--- src/rtl/rom_arbiter.sv ---
// rom_arbiter: two-port (fetch/data) arbiter in front of a synchronous ROM.
// One transaction in flight: grant -> ADDR -> DATA -> RESP -> IDLE.
// Optional macro ROM_ARBITER_ROUND_ROBIN_EN: alternate grants under contention
// (default build: data port wins on contention).
module rom_arbiter #(
  parameter int unsigned ADDR_WIDTH = 4,
  parameter int unsigned DATA_WIDTH = 8
) (
  input  logic                  clk,
  input  logic                  reset,
  input  logic                  i_req,
  input  logic [ADDR_WIDTH-1:0] i_addr,
  output logic                  i_gnt,
  output logic                  i_rvalid,
  output logic [DATA_WIDTH-1:0] i_rdata,
  input  logic                  i_rready,
  input  logic                  d_req,
  input  logic [ADDR_WIDTH-1:0] d_addr,
  output logic                  d_gnt,
  output logic                  d_rvalid,
  output logic [DATA_WIDTH-1:0] d_rdata,
  input  logic                  d_rready,
  output logic [ADDR_WIDTH-1:0] rom_addr,
  input  logic [DATA_WIDTH-1:0] rom_data
);

  typedef enum logic [1:0] {
    IDLE = 2'd0,
    ADDR = 2'd1,
    DATA = 2'd2,
    RESP = 2'd3
  } state_t;

  state_t state;
  state_t state_next;
  logic   owner_d;   // 1: data port owns the transaction, 0: fetch port
  logic   done;      // owner's rready while waiting in RESP

`ifdef ROM_ARBITER_ROUND_ROBIN_EN
  logic   last_d;    // 1: data port was granted last
`endif

  // State register
  always_ff @(posedge clk) begin
    if (reset) state <= IDLE;
    else       state <= state_next;
  end

  // Next state and combinational grants; grants only in IDLE and never under reset
  always_comb begin
    state_next = state;
    i_gnt      = 1'b0;
    d_gnt      = 1'b0;
    done       = owner_d ? d_rready : i_rready;
    case (state)
      IDLE: begin
        if (!reset) begin
          if (d_req && i_req) begin
`ifdef ROM_ARBITER_ROUND_ROBIN_EN
            if (last_d) i_gnt = 1'b1;
            else        d_gnt = 1'b1;
`else
            d_gnt = 1'b1;
`endif
          end else if (d_req) begin
            d_gnt = 1'b1;
          end else if (i_req) begin
            i_gnt = 1'b1;
          end
          if (i_req || d_req) state_next = ADDR;
        end
      end
      ADDR:    state_next = DATA;
      DATA:    state_next = RESP;
      RESP:    if (done) state_next = IDLE;
      default: state_next = IDLE;
    endcase
  end

  // Address/owner capture on grant, read data capture in DATA, response handshake in RESP
  always_ff @(posedge clk) begin
    if (reset) begin
      rom_addr <= '0;
      owner_d  <= 1'b0;
      i_rvalid <= 1'b0;
      d_rvalid <= 1'b0;
      i_rdata  <= '0;
      d_rdata  <= '0;
`ifdef ROM_ARBITER_ROUND_ROBIN_EN
      last_d   <= 1'b0;
`endif
    end else begin
      if (i_gnt || d_gnt) begin
        rom_addr <= d_gnt ? d_addr : i_addr;
        owner_d  <= d_gnt;
`ifdef ROM_ARBITER_ROUND_ROBIN_EN
        last_d   <= d_gnt;
`endif
      end
      if (state == DATA) begin
        if (owner_d) begin
          d_rdata  <= rom_data;
          d_rvalid <= 1'b1;
        end else begin
          i_rdata  <= rom_data;
          i_rvalid <= 1'b1;
        end
      end
      if (state == RESP && done) begin
        i_rvalid <= 1'b0;
        d_rvalid <= 1'b0;
      end
    end
  end

endmodule

--- config.mk ---
export PLATFORM = ihp-sg13g2
export DESIGN_NAME = rom_arbiter
export DESIGN_NICKNAME = d
export VERILOG_FILES = /design/src/rtl/rom_arbiter.sv
export SDC_FILE = /design/constraint.sdc
export NUM_CORES = 1
export LEC_CHECK = 0
export BUFFER_PORTS_ARGS = -buffer_cell sg13g2_buf_2
export CORE_AREA = 20 20 95 98
export DETAILED_ROUTE_END_ITERATION = 8
export DIE_AREA = 0 0 115 118
export GPL_ROUTABILITY_DRIVEN = 0
export PLACE_DENSITY = 0.66
export SLEW_MARGIN = 40
export SYNTH_ARGS = -nofsm -noshare
export SYNTH_HDL_FRONTEND = slang
export SYNTH_SLANG_ARGS = --single-unit
export TNS_END_PERCENT = 50
--- constraint.sdc ---
create_clock -name clk -period 0.84 [get_ports clk]
set_clock_uncertainty 0.05 [all_clocks]
set_input_delay 0.168 -clock clk [delete_from_list [all_inputs] [get_ports clk]]
set_output_delay 0.168 -clock clk [all_outputs]
set_load 0.01 [all_outputs]
--- ihp-sg13g2_excerpts/config.mk ---
# Some lines of ihp-sg13g2/config.mk
# The design's config.mk overrides what is set with ?=.
export DONT_USE_CELLS += \
sg13g2_lgcp_1 \
sg13g2_sighold \
sg13g2_slgcp_1 \
sg13g2_dfrbp_2
export MIN_ROUTING_LAYER    ?= Metal2
export MAX_ROUTING_LAYER    ?= Metal5
--- ihp-sg13g2_excerpts/tech.lef ---
# Some lines of ihp-sg13g2/lef/sg13g2_tech.lef
LAYER Metal2
  TYPE ROUTING ;
  DIRECTION VERTICAL ;
  PITCH 0.48 ;
  WIDTH 0.20 ;
END Metal2
LAYER Metal3
  TYPE ROUTING ;
  DIRECTION HORIZONTAL ;
  PITCH 0.42 ;
  WIDTH 0.20 ;
END Metal3
LAYER Metal4
  TYPE ROUTING ;
  DIRECTION VERTICAL ;
  PITCH 0.48 ;
  WIDTH 0.20 ;
END Metal4
LAYER Metal5
  TYPE ROUTING ;
  DIRECTION HORIZONTAL ;
  PITCH 0.42 ;
  WIDTH 0.20 ;
END Metal5
# Some lines of ihp-sg13g2/lef/sg13g2_stdcell.lef
SITE CoreSite
  CLASS CORE ;
  SIZE 0.48 BY 3.78 ;
END CoreSite
--- ihp-sg13g2_excerpts/setRC.tcl ---
# Some lines of ihp-sg13g2/setRC.tcl
# kohm/um and pF/um, for estimates until the routed wires are extracted.
set_layer_rc -layer Metal2 -resistance 2.53519E-03 -capacitance 1.69121E-04
set_layer_rc -layer Metal3 -resistance 1.54329E-03 -capacitance 1.82832E-04
set_layer_rc -layer Metal4 -resistance 6.31424E-04 -capacitance 1.66454E-04
set_layer_rc -layer Metal5 -resistance 6.84051E-04 -capacitance 8.57431E-05
set_wire_rc -signal -resistance 2.07259E-03 -capacitance 1.73072E-04
set_wire_rc -clock -resistance 2.48603E-03 -capacitance 1.44812E-04
--- ihp-sg13g2_excerpts/cells.lib ---
/* Excerpt of the cell library that the flow read, with its values unchanged. It holds, for a
   selection of cell families, the type with the most instances after synthesis of run 1. Some cells
   of the worst setup path after synthesis of run 1 are included. Delay tables are given for some
   arcs of that path. Everything else is left out. */
/* ihp-sg13g2/lib/sg13g2_stdcell_typ_1p20V_25C.lib */
library (sg13g2_stdcell_typ_1p20V_25C) {
  delay_model : table_lookup;
  capacitive_load_unit (1,pf);
  leakage_power_unit : "1pW";
  time_unit : "1ns";
  voltage_unit : "1V";
  input_threshold_pct_fall : 50;
  input_threshold_pct_rise : 50;
  nom_temperature : 25;
  nom_voltage : 1.2;
  output_threshold_pct_fall : 50;
  output_threshold_pct_rise : 50;
  slew_lower_threshold_pct_fall : 20;
  slew_lower_threshold_pct_rise : 20;
  slew_upper_threshold_pct_fall : 80;
  slew_upper_threshold_pct_rise : 80;
  operating_conditions (sg13g2_stdcell_typ_1p20V_25C) {
    process : 1;
    temperature : 25;
    voltage : 1.2;
  }
  lu_table_template (TIMING_DELAY_7x7ds1) {
    variable_1 : input_net_transition;
    variable_2 : total_output_net_capacitance;
  }
  cell (sg13g2_a21oi_1) {
    area : 9.072;
    cell_leakage_power : 114.477;
    pin (Y) {
      direction : "output";
      function : "!((A1*A2)+B1)";
    }
    pin (A1) {
      direction : "input";
      capacitance : 0.00301392;
    }
    pin (A2) {
      direction : "input";
      capacitance : 0.00304949;
    }
    pin (B1) {
      direction : "input";
      capacitance : 0.00287829;
    }
  }
  cell (sg13g2_buf_8) {
    area : 23.5872;
    pin (X) {
      direction : "output";
      function : "A";
      timing () {
        related_pin : "A";
        timing_sense : positive_unate;
        timing_type : combinational;
        cell_rise (TIMING_DELAY_7x7ds1) {
          index_1 ("0.0186, 0.0966, 0.174, 0.3294, 0.6408, 1.263, 2.5074");
          index_2 ("0.001, 0.1872, 0.312, 0.5184, 0.864, 1.44, 2.4");
          values ( \
            "0.0558704, 0.128711, 0.172578, 0.244419, 0.365035, 0.565099, 0.898737", \
            "0.0936785, 0.167695, 0.211413, 0.283443, 0.403843, 0.604508, 0.938082", \
            "0.118276, 0.194256, 0.23788, 0.309986, 0.430223, 0.630608, 0.964049", \
            "0.153844, 0.234287, 0.277558, 0.348997, 0.468887, 0.668695, 1.00243", \
            "0.202884, 0.292883, 0.335451, 0.406911, 0.526009, 0.725633, 1.05896", \
            "0.269509, 0.377137, 0.419155, 0.489546, 0.608051, 0.806617, 1.13888", \
            "0.359444, 0.487487, 0.536873, 0.606497, 0.725066, 0.923544, 1.25452" \
          );
        }
      }
    }
    pin (A) {
      direction : "input";
      capacitance : 0.00856578;
    }
  }
  cell (sg13g2_dfrbpq_1) {
    area : 48.9888;
    cell_leakage_power : 510.516;
    pin (Q) {
      direction : "output";
      function : "IQ";
      timing () {
        related_pin : "CLK";
        timing_sense : non_unate;
        timing_type : rising_edge;
        cell_rise (TIMING_DELAY_7x7ds1) {
          index_1 ("0.0186, 0.0966, 0.174, 0.3294, 0.6408, 1.263, 2.5074");
          index_2 ("0.001, 0.0234, 0.039, 0.0648, 0.108, 0.18, 0.3");
          values ( \
            "0.156312, 0.221556, 0.264872, 0.336742, 0.456284, 0.655461, 0.98727", \
            "0.193883, 0.259702, 0.303134, 0.374646, 0.494267, 0.693571, 1.02603", \
            "0.219552, 0.28525, 0.328671, 0.400172, 0.519756, 0.718981, 1.05283", \
            "0.258003, 0.323679, 0.367198, 0.438686, 0.558207, 0.75734, 1.0894", \
            "0.313349, 0.378983, 0.422406, 0.494019, 0.613563, 0.812697, 1.14462", \
            "0.389671, 0.455303, 0.498808, 0.570266, 0.689911, 0.889149, 1.22102", \
            "0.492522, 0.55849, 0.601935, 0.673454, 0.793027, 0.992345, 1.32417" \
          );
        }
      }
    }
    pin (CLK) {
      direction : "input";
      capacitance : 0.00276968;
    }
    pin (D) {
      direction : "input";
      capacitance : 0.00141962;
    }
    pin (RESET_B) {
      direction : "input";
      capacitance : 0.00508666;
    }
    ff (IQ,IQN) {
      clear : "RESET_B'";
      clocked_on : "CLK";
      next_state : "D";
    }
  }
  cell (sg13g2_inv_1) {
    area : 5.4432;
    cell_leakage_power : 63.0032;
    pin (Y) {
      direction : "output";
      function : "!(A)";
    }
    pin (A) {
      direction : "input";
      capacitance : 0.00286745;
    }
  }
  cell (sg13g2_nand3_1) {
    area : 9.072;
    cell_leakage_power : 87.1848;
    pin (Y) {
      direction : "output";
      function : "!(A*B*C)";
    }
    pin (A) {
      direction : "input";
      capacitance : 0.00287977;
    }
    pin (B) {
      direction : "input";
      capacitance : 0.00300949;
    }
    pin (C) {
      direction : "input";
      capacitance : 0.00297917;
    }
  }
  cell (sg13g2_nor2b_2) {
    area : 12.7008;
    pin (Y) {
      direction : "output";
      function : "!(A+!B_N)";
      timing () {
        related_pin : "B_N";
        timing_sense : positive_unate;
        timing_type : combinational;
        cell_rise (TIMING_DELAY_7x7ds1) {
          index_1 ("0.0186, 0.0966, 0.174, 0.3294, 0.6408, 1.263, 2.5074");
          index_2 ("0.001, 0.0468, 0.078, 0.1296, 0.216, 0.36, 0.6");
          values ( \
            "0.0785573, 0.213982, 0.30378, 0.452294, 0.700361, 1.11411, 1.80351", \
            "0.116584, 0.252127, 0.34221, 0.490906, 0.739416, 1.15316, 1.84362", \
            "0.14183, 0.278166, 0.368214, 0.51686, 0.765546, 1.17908, 1.86885", \
            "0.178896, 0.316831, 0.406917, 0.555457, 0.803968, 1.21797, 1.90772", \
            "0.230183, 0.372619, 0.462722, 0.611102, 0.859727, 1.27363, 1.96328", \
            "0.299348, 0.451771, 0.541562, 0.690273, 0.938432, 1.35275, 2.04218", \
            "0.39223, 0.563752, 0.653312, 0.801278, 1.05065, 1.46385, 2.15312" \
          );
        }
      }
    }
    pin (A) {
      direction : "input";
      capacitance : 0.00567165;
    }
    pin (B_N) {
      direction : "input";
      capacitance : 0.00268047;
    }
  }
  cell (sg13g2_o21ai_1) {
    area : 9.072;
    cell_leakage_power : 126.64;
    pin (Y) {
      direction : "output";
      function : "!((A1+A2)*B1)";
    }
    pin (A1) {
      direction : "input";
      capacitance : 0.00337155;
    }
    pin (A2) {
      direction : "input";
      capacitance : 0.0033406;
    }
    pin (B1) {
      direction : "input";
      capacitance : 0.00320963;
    }
  }
}
* Word level (Yosys, flattened, before mapping) *
Cells that the tools add are included.

word-level totals
  flip-flop bits (word level) = 25
  input port bits = 22
  output and inout port bits = 24
  logic and storage cells = 36

cells by class
  eq/ne operators = 5
  multiplexer cells = 14
  bitwise gates (word level) = 1
  reduce and logical (&&, ||, !) cells = 9

operators with widths
  cell                                           number
  2-to-1 mux 1 bit                               10
  case mux 2 bit (4 select lines)                1
  AND reduction 2 bit                            3
  == test 2 bit, second input constant           2
  2-to-1 mux 2 bit                               2
  2-to-1 mux 4 bit                               1
  != test 2 bit, second input constant           2
  == test 2 x 1 -> 1 bit, second input constant  1
  logical AND 1 bit                              2
  logical NOT 2 bit                              1
  logical OR 1 bit                               2
  OR reduction 2 bit                             1
  inverter 1 bit                                 1

* Depth between registers and ports, before layout *
Gate-level depths: netlist of run 1.

  depth after elaboration = 6
  depth in mapped cells = 5
  depth with buffers taken out = 3

* Least setup slack after synthesis of run 1 *
OpenSTA, ideal clock, no wires.

  path type = register -> register
  start point = reg state[1]
  end point = reg d_rdata[3]
  arrival = 658 ps
  setup slack = 6 ps
  stages on the path, launching flop included = 5
  buffers on the path = 1
  period minus slack after synthesis = 834 ps
  cells stage by stage = dfrbpq_1 -> nor2b_2 -> buf_8 -> nand3_1 -> a21oi_1

on the way
  cells in the longest elaborated chain, start to end = 2

RTL lines
  element                        line  RTL
  from (decl)                    34    state_t state;
  from (signal assigned)         46    else state <= state_next;
  == test 2 bit                  100   if (state == DATA) begin
  AND reduction 2 bit (no line)  -
  to (signal assigned)           102   d_rdata <= rom_data;
  to (decl)                      21    output logic [DATA_WIDTH-1:0] d_rdata,

Every way passes these cells.
A chain may end at the register's enable or synchronous reset.

* Worst setup path in the final report of run 1 *
  start point = reg state[1]
  end point = out d_gnt

on the way
  cells in the longest elaborated chain, start to end = 2

RTL lines
  element            line  RTL
  logical NOT 2 bit  55    case (state)
  2-to-1 mux 1 bit   55
  to (decl)          19    output logic d_gnt,

Every way passes these cells.

* The excerpt's cells in the synthesized netlist of run 1 *
cells by type
  library cell      number  area (sq um)
  dfrbpq_1          25      1224.7
  a21oi_1           18      163.3
  nand3_1           16      145.2
  o21ai_1           8       72.6
  inv_1             8       43.5
  buf_8             2       47.2
  nor2b_2           1       12.7
  other types (16)  49      473.6
  all cells         127     2182.7

* Worst setup path after synthesis of run 1, arc by arc *
OpenSTA, ideal clock, no wires.

launch
  path type = register -> register
  clock arrival at the launching flip-flop = 0.0000 ns

arc by arc
  library cell  pins      edge in and out  input transition (ns)  fanout  load (pF)  cell delay (ns)  arrival at the output (ns)
  dfrbpq_1      CLK to Q  rise to rise     0.0000                 7       0.0193     0.2005           0.2005
  nor2b_2       B_N to Y  rise to rise     0.0873                 8       0.0304     0.1991           0.3995
  buf_8         A to X    rise to rise     0.1463                 10      0.0310     0.1216           0.5211
  nand3_1       C to Y    rise to fall     0.0346                 1       0.0030     0.0749           0.5960
  a21oi_1       A1 to Y   fall to rise     0.0562                 1       0.0014     0.0618           0.6578

at the end point
  arrival = 0.6578 ns
  data required time = 0.6638 ns
  setup slack = 0.0060 ns

==> metrics, run 1 <==
drt pass-1 iters=4; Yosys reg bits=25; WP data required=0.62 ns; CP Class=reg2out; post-route ant nets=0; DRC=0; die area=0.01357 mm2; unrepaired setup endpoints after global routing=yes; Placement Setup Slack=-0.06888 ns; Layout area overhead=45.30%; clock buffer depth=2; initial drt markers=between 70 and 80; total power=2.695 mW; row count=19; syn avg cell area=17.19 um2; synthesized area=0.002183 mm2; CTS Root Cell=buf_4; number of max-slew violations in the final report=0; Die Height=about 120 um; status=finished with violations; total gr overflow=0; worst-path fanout max=3; final setup margin=-0.1222 ns; Vias/cell=5.127; Die Wd=115 um; Top-Level Pins=46; Worst VDD drop=approximately 0.0094 V; hpwl dp=just over 4 mm; wl on Metal2=3.173 mm; Starting Density=0.4085; Hold Fails Final Rpt=0; dominant synthesized flop cell=dfrbpq_1; H-tree Lvls=2; sequential share of the synthesized area=0.5611; fillers=about 310; Inserted Clock Buffers=5; Clk Latency, worst-skew pair=0.19 ns; MaxCap Viol Count=0; clock-pin slew on the worst setup and hold paths=0.05 ns; Total GRT Usage=0.05722; Ys Warns=1; failing checks=setup timing; hold bufs inserted after CTS=0; initial antenna violation count=0; critical path arrival=0.74 ns; WL final=5.360 mm; Port Buffers=45; global-route wire length before repair=8.344 mm; Nets=249; max-fanout violation count=0; Via Count=1,169; Max Fclk=1039 MHz; Worst-Margin Slew=0.1515 ns; setup_tns=-1.944 ns; ant diodes=0; Power Dens Cells=849.8 mW/mm2; Gate Count Post-Synth=around 130; HP Class=in2reg; Setup-failing EPs final=25; CP startpoint kind=flop; vias in the first global route=1,261; share of cells above drive strength 1=0.3596; Worst setup EP type=output port; largest net degree at the start of global routing=9; Worst Hold Slack=about 0.099 ns; core footprint=~0.0053 mm2; Metal3 wire length=2.152 mm; LEAKAGE=roughly 150 nW; routed length per instance=23.51 um; fin crit share=1.145; CTS tree=built; Tap Count=0; CTS Sinks=25; Metal4 Wirelength=between 30 and 40 um; Synth cell types=23; worst rel slew slack=0.9396; min Tclk post-route=between 0.9 and 1 ns
layout by cell type (no fill, tap or decap), types with 4 or more instances in the layout:
cell	synthesis	layout
nand2_1	10	7
buf_2	2	51
inv_1	8	11
a221oi_1	4	4
buf_8	2	5
buf_1	3	17
tiehi	1	25
nor2b_1	6	6
a21o_1	6	6
buf_4	0	8
o21ai_1	8	8
dfrbpq_1	25	22
nand3_1	16	16
a21oi_1	18	15
path summary, 6_finish.rpt:
kind / from / to / slack (ns) / depth (start not counted)
setup reg to reg: state[1] / i_rdata[2] / -0.11 / 5
setup / recovery: state[1] / d_gnt / -0.12 / 5
hold / removal: i_addr[1] / rom_addr[1] / 0.1 / 3
hold reg to reg: d_rdata[5] / d_rdata[5] / 0.25 / 2
registers in the layout, summed over array words and instances (netlist names):
register  flops
state         2
rom_addr      4
d_rvalid      1
owner_d       1
i_rdata       8
i_rvalid      1
d_rdata       8
metal layers:
layer   part of all wire  vias up  track usage
Metal1                 -      641            -
Metal2              0.59      516       0.1515
Metal3              0.40       12      0.08398
Metal4            0.0063        0            0
Metal5                 0        -            0
worst max-delay path, cell delays in order (launching register included):
cell      delay (ns)
dfrbpq_2        0.20
buf_8           0.08
nor2_2          0.06
nand2_2         0.07
nor2_2          0.06
buf_2           0.09
cell usage after synthesis, types with 2 or more instances:
library cell,n,share of area
nor2_1,4,0.013
nand2b_1,2,0.0083
inv_1,8,0.020
buf_1,3,0.010
a21o_1,6,0.035
nor3_1,5,0.021
dfrbpq_1,25,0.56
a21oi_1,18,0.075
o21ai_1,8,0.033
nand3_1,16,0.067
nor2b_1,6,0.025
a221oi_1,4,0.027
buf_2,2,0.0083
buf_8,2,0.022
nand2_1,10,0.033
stage by stage:
stage	instance area, um2	util	cells
3_5_place_dp	2878	0.5385	208
2_1_floorplan	2357	-	151
3_3_place_gp	2878	0.5385	208
5_1_grt	3172	0.5935	228
6_report	3172	0.5935	228
4_1_cts	3141	0.5878	230
final cells by class:
class                      instances  area [um2]  share of cell area
sequential                        25        1230              0.3879
multi-input combinational         85       872.7              0.2752
tie                               25       181.4             0.05721
clock buffer                       5       72.58             0.02288
clock inverter                     3       16.33            0.005149
timing repair buffer              76       747.5              0.2357
inverter                           9       50.80             0.01602
power by group:
| part | internal (mW) | total (mW) | switching [mW] |
|---|---|---|---|
| combinational | 0.232 | 0.462 | 0.230 |
| sequential | 1.71 | 1.74 | 0.0326 |
| clock | 0.231 | 0.491 | 0.260 |
| total | 2.17 | 2.70 | 0.522 |
what timing repair did:
action / in CTS / in global routing
pin swaps: 14 / 8
setup buffers: 14 / 0
gates resized for setup: 13 / 10
setup endpoints to repair: 15 / 27
cells by family after synthesis:
group                  synth area share
and+or+nand+nor                  0.1945
AOI/OAI and AO/OA                0.1696
DFF                              0.5611
buffers and inverters           0.06318
muxes                          0.008313
other                          0.003325
No activity file was read; power rests on OpenSTA's default activity.
==> run 2: changes to the inputs <==
- PLACE_DENSITY: 0.66 -> 0.67
==> metrics, run 2 (same netlist as run 1, synthesis figures left out) <==
status=finished with violations; failing checks=setup timing; global-route wire length before repair=7.430 mm; H-tree Lvls=2; clock buffer depth=2; worst rel slew slack=0.9361; LEAKAGE=155.2 nW; CTS tree=built; CTS Root Cell=buf_4; WP buf/inv=2; largest net degree at the start of global routing=9; total gr overflow=0; critical path arrival=0.95 ns; MaxCap Viol Count=0; die area=0.01357 mm2; Setup-failing EPs final=24; CP Class=reg2reg; fin crit share=1.104; critical path's largest stage delay=0.20 ns; DRC=0; routed length per instance=21.78 um; Die Wd=115 um; worst-path fanout max=4; Top-Level Pins=46; number of max-slew violations in the final report=0; slowest CP cell=dfrbpq_2; Layout area overhead=38.07%; Total GRT Usage=0.05138; Inserted Clock Buffers=5; final setup margin=-0.08713 ns; Nets=243; commonest non-fill, non-tap cell in the layout=buf_2; Power Dens Cells=872.1 mW/mm2; Clk Latency, worst-skew pair=0.20 ns; fin area=0.003014 mm2; worst-path cell chain=or2_1 -> buf_1 -> buf_1 -> nor2_1 -> a221oi_1; Crit path top cell by count=buf_1; Tap Count=0; vias in the first global route=1,217; max-fanout violation count=0; initial drt markers=53; Worst Hold Slack=0.08540 ns; Via Count=1,123; Worst VDD drop=0.006580 V; Hold Fails Final Rpt=0; Top Registers=d_rdata x8, i_rdata x8, rom_addr x4; unrepaired setup endpoints after global routing=yes; Vias/cell=5.059; clock-pin slew on the worst setup and hold paths=about 0.050 ns; Worst-Margin Slew=between 0.15 and 0.2 ns; post-route ant nets=0; Starting Density=0.4085; Crit path max-delay family=simple AND/OR/NAND/NOR gates; WL final=4.836 mm; hold bufs inserted after CTS=0; min Tclk post-route=0.9271 ns; drt pass-1 iters=4; Die Height=about 120 um; WP data required=between 0.8 and 0.9 ns; Port Buffers=between 40 and 50; most frequent cells in the layout=buf_2 (52), tiehi (25), dfrbpq_1 (22), a21oi_1 (18), nand3_1 (16); hpwl dp=3.905 mm; initial antenna violation count=0; CP startpoint kind=flop; ant diodes=0; Worst setup EP type=flop; CTS Sinks=25; core footprint=roughly 0.0053 mm2; HP Class=in2reg; Max Fclk=1079 MHz; row count=19; r2r setup slk=-0.09 ns; share of cells above drive strength 1=0.3153; placed cell areas=0.002852 mm2
run 2: cell count changes in the layout (fill, tap and decap cells not counted), sizes merged:
| cell | previous run | this run |
|---|---|---|
| buf | 81 | 75 |
run 2: report_power, final:
part / total (mW) / internal, mW / switching [mW]
logic: 0.383 / 0.181 / 0.201
registers: 1.74 / 1.71 / 0.0323
clock network: 0.504 / 0.231 / 0.273
run 2: tightest hold or removal path, cell delays in order:
cell      delay (ns)
buf_2           0.06
inv_1           0.03
a221oi_1        0.05
run 2: final cells by class:
class / count / area, um2
fillers: 324 / 2330
flip-flops and latches: 25 / 1230
multi-input cells: 85 / 831.0
repair buffers: 70 / 631.4
tie cells: 25 / 181.4
clock buffers: 5 / 72.58
inverters: 9 / 50.80
clock inverters: 3 / 16.33
run 2: path summary, 6_finish.rpt:
check	start	endpoint	cells past startpoint
worst max-delay path	state[1]	rom_addr[1]	5
worst min-delay path	i_addr[0]	rom_addr[0]	3
worst max register to register	state[1]	rom_addr[1]	5
worst min register to register	d_rdata[6]	d_rdata[6]	2
run 2: metrics by stage:
step / utilization / TNS [ns] / setup WS [ns] / total power, mW / instances
floorplan: - / 0 / 0.005966 / 1.953 / 151
global placement: 0.5338 / -0.04360 / -0.02465 / 2.100 / 208
detailed placement: 0.5338 / -0.3727 / -0.04259 / 2.109 / 208
CTS: 0.5630 / -1.223 / -0.07102 / 2.637 / 222
global route: 0.5640 / -2.517 / -0.1263 / 2.747 / 222
finish: 0.5640 / -1.432 / -0.08713 / 2.628 / 222
run 2: what timing repair did:
action	in CTS	in global routing
setup buffers	6	0
setup endpoints to repair	23	26
gates cloned	0	0
gates resized for setup	7	3
pin swaps	8	2
run 2: per-layer routing:
layer | vias to the layer above | routed length [um] | GRT usage
Metal2 | 497 | 2651 | 0.1233
Metal5 | - | 0 | 0
Metal4 | 0 | 6 | 0
Metal1 | 624 | - | -
Metal3 | 2 | 2178 | 0.08563
==> run 3: changes to the inputs <==
- PLACE_DENSITY: 0.67 -> 0.68
- SLEW_MARGIN: 40 -> 10
==> metrics, run 3 (same netlist as run 1, synthesis figures left out) <==
Max Fclk=1024 MHz; slowest CP cell=dfrbpq_2; Worst Reg-to-Reg Cells=8; Placement Setup Slack=-0.06420 ns; Tap Count=0; fillers=297; Port Buffers=45; status=finished with violations; Die Wd=roughly 120 um; CTS Sinks=25; failing checks=setup timing; Metal3 wire length=2.166 mm; H-tree Lvls=2; Top-Level Pins=46; WP data required=approximately 0.62 ns; LEAKAGE=153.2 nW; critical path arrival=about 0.76 ns; Worst-Margin Slew=around 0.17 ns; hold endpoint=rom_addr[3]; Comb power frac=0.171; Via Count=1,171; r2r setup slk=-0.11 ns; CTS Root Cell=buf_4; Metal4 Wirelength=100 um; clock-pin slew on the worst setup and hold paths=0.05 ns; clock share of power=0.184; row count=19; Int Pwr=around 2.2 mW; Starting Density=0.4085; HP Class=in2reg; initial drt markers=39; drt pass-1 iters=6; worst-path cell chain=buf_8 -> nor2_2 -> nand2_2 -> nor2_2 -> buf_2; most frequent cells in the layout=buf_2 (52), tiehi (25), dfrbpq_1 (23), buf_1 (17); sw frac=0.1920; Hold Crit Start=i_addr[3]; CP startpoint kind=flop; Setup-failing EPs final=26; Total GRT Usage=0.05261; initial antenna violation count=0; hpwl dp=approximately 3.9 mm; CP Class=reg2out; Switching Power=517.6 uW; Vias/cell=roughly 5.1; Sequential Power Share=0.645; number of max-slew violations in the final report=0; total power=2.697 mW; fin crit share=1.163; clock buffer depth=2; worst rel slew slack=0.9340; Crit Reg-Reg Endpoint=owner_d; unrepaired setup endpoints after global routing=yes; setup_tns=-1.357 ns; routed length per instance=22.13 um; CTS tree=built; global-route wire length before repair=roughly 7.7 mm; Worst setup EP type=output port; ant diodes=0; Worst VDD drop=0.005264 V; final setup margin=-0.1369 ns; Power Dens Cells=852.2 mW/mm2; vias in the first global route=1,228; die area=between 0.01 and 0.015 mm2; max-fanout violation count=0; Hold Crit Depth=3; share of cells above drive strength 1=0.3319; Worst Setup SP=state[1]; MaxCap Viol Count=0; Top Registers=d_rdata x8, i_rdata x8, rom_addr x4; Layout area overhead=44.97%; Hold Fails Final Rpt=0; Clk Latency, worst-skew pair=approximately 0.19 ns; total gr overflow=0; worst-path fanout max=3; Die Height=118 um; Crit path top cell by count=nor2_2; critical path's largest stage delay=~0.21 ns; commonest non-fill, non-tap cell in the layout=buf_2; DRC=0; WL final=between 5 and 6 mm; Nets=250; largest net degree at the start of global routing=9; core footprint=0.005343 mm2; Worst Hold Slack=0.1054 ns; wl on Metal2=around 2.8 mm; reg2reg start=state[1]; Inserted Clock Buffers=5; min Tclk post-route=0.9769 ns; post-route ant nets=0
run 3: final cells by class:
cell class,instances,area (um2),share of cell area
Multi-Input combinational cell,85,849.1,0.2683
Inverter,9,50.80,0.01606
Sequential cell,25,1228,0.3882
Timing Repair Buffer,77,765.7,0.2420
Tie cell,25,181.4,0.05734
Clock inverter,3,16.33,0.005161
Clock buffer,5,72.58,0.02294
run 3: metrics by stage:
stage / util / instance area [um2] / cells
final: 0.5922 / 3164 / 229
after global routing: 0.5922 / 3164 / 229
after CTS: 0.5789 / 3094 / 228
after detailed placement: 0.5406 / 2889 / 208
after global placement: 0.5406 / 2889 / 208
after floorplan: - / 2357 / 151
run 3: metal layers:
| metal | up-vias | global-route usage | part of all wire |
|---|---|---|---|
| Metal1 | 637 | - | - |
| Metal2 | 514 | 0.1360 | 0.55 |
| Metal3 | 20 | 0.07985 | 0.43 |
| Metal4 | 0 | 0 | 0.020 |
| Metal5 | - | 0 | 0 |
run 3: repair_timing:
item	4_1_cts	5_1_grt
hold buffers	0	0
gates resized for setup	9	10
pin swaps	18	9
setup endpoints to repair	17	26
setup buffers	13	2
run 3: worst max-delay path by stage:
stage / to / slack [ns]
floorplan: d_rdata[3] / 0.006
global placement: rom_addr[3] / -0.03
global route: d_gnt / -0.19
finish: d_gnt / -0.14
CTS: d_gnt / -0.12
detailed placement: rom_addr[3] / -0.06
run 3: power groups by stage:
| stage | clock, mW | combinational, mW | sequential, mW |
|---|---|---|---|
| 2_1_floorplan | 0 | 0.187 | 1.77 |
| 3_3_place_gp | 0 | 0.360 | 1.76 |
| 4_1_cts | 0.511 | 0.411 | 1.74 |
| 6_report | 0.495 | 0.461 | 1.74 |
| 5_1_grt | 0.557 | 0.504 | 1.74 |
| 3_5_place_dp | 0 | 0.367 | 1.76 |
run 3: worst max-delay path, delay by kind of cell (launching register included):
kind | cells | cell delay (ns)
flip-flops | 1 | 0.21
buffers and inverters | 2 | 0.17
AND/OR/NAND/NOR | 3 | 0.19
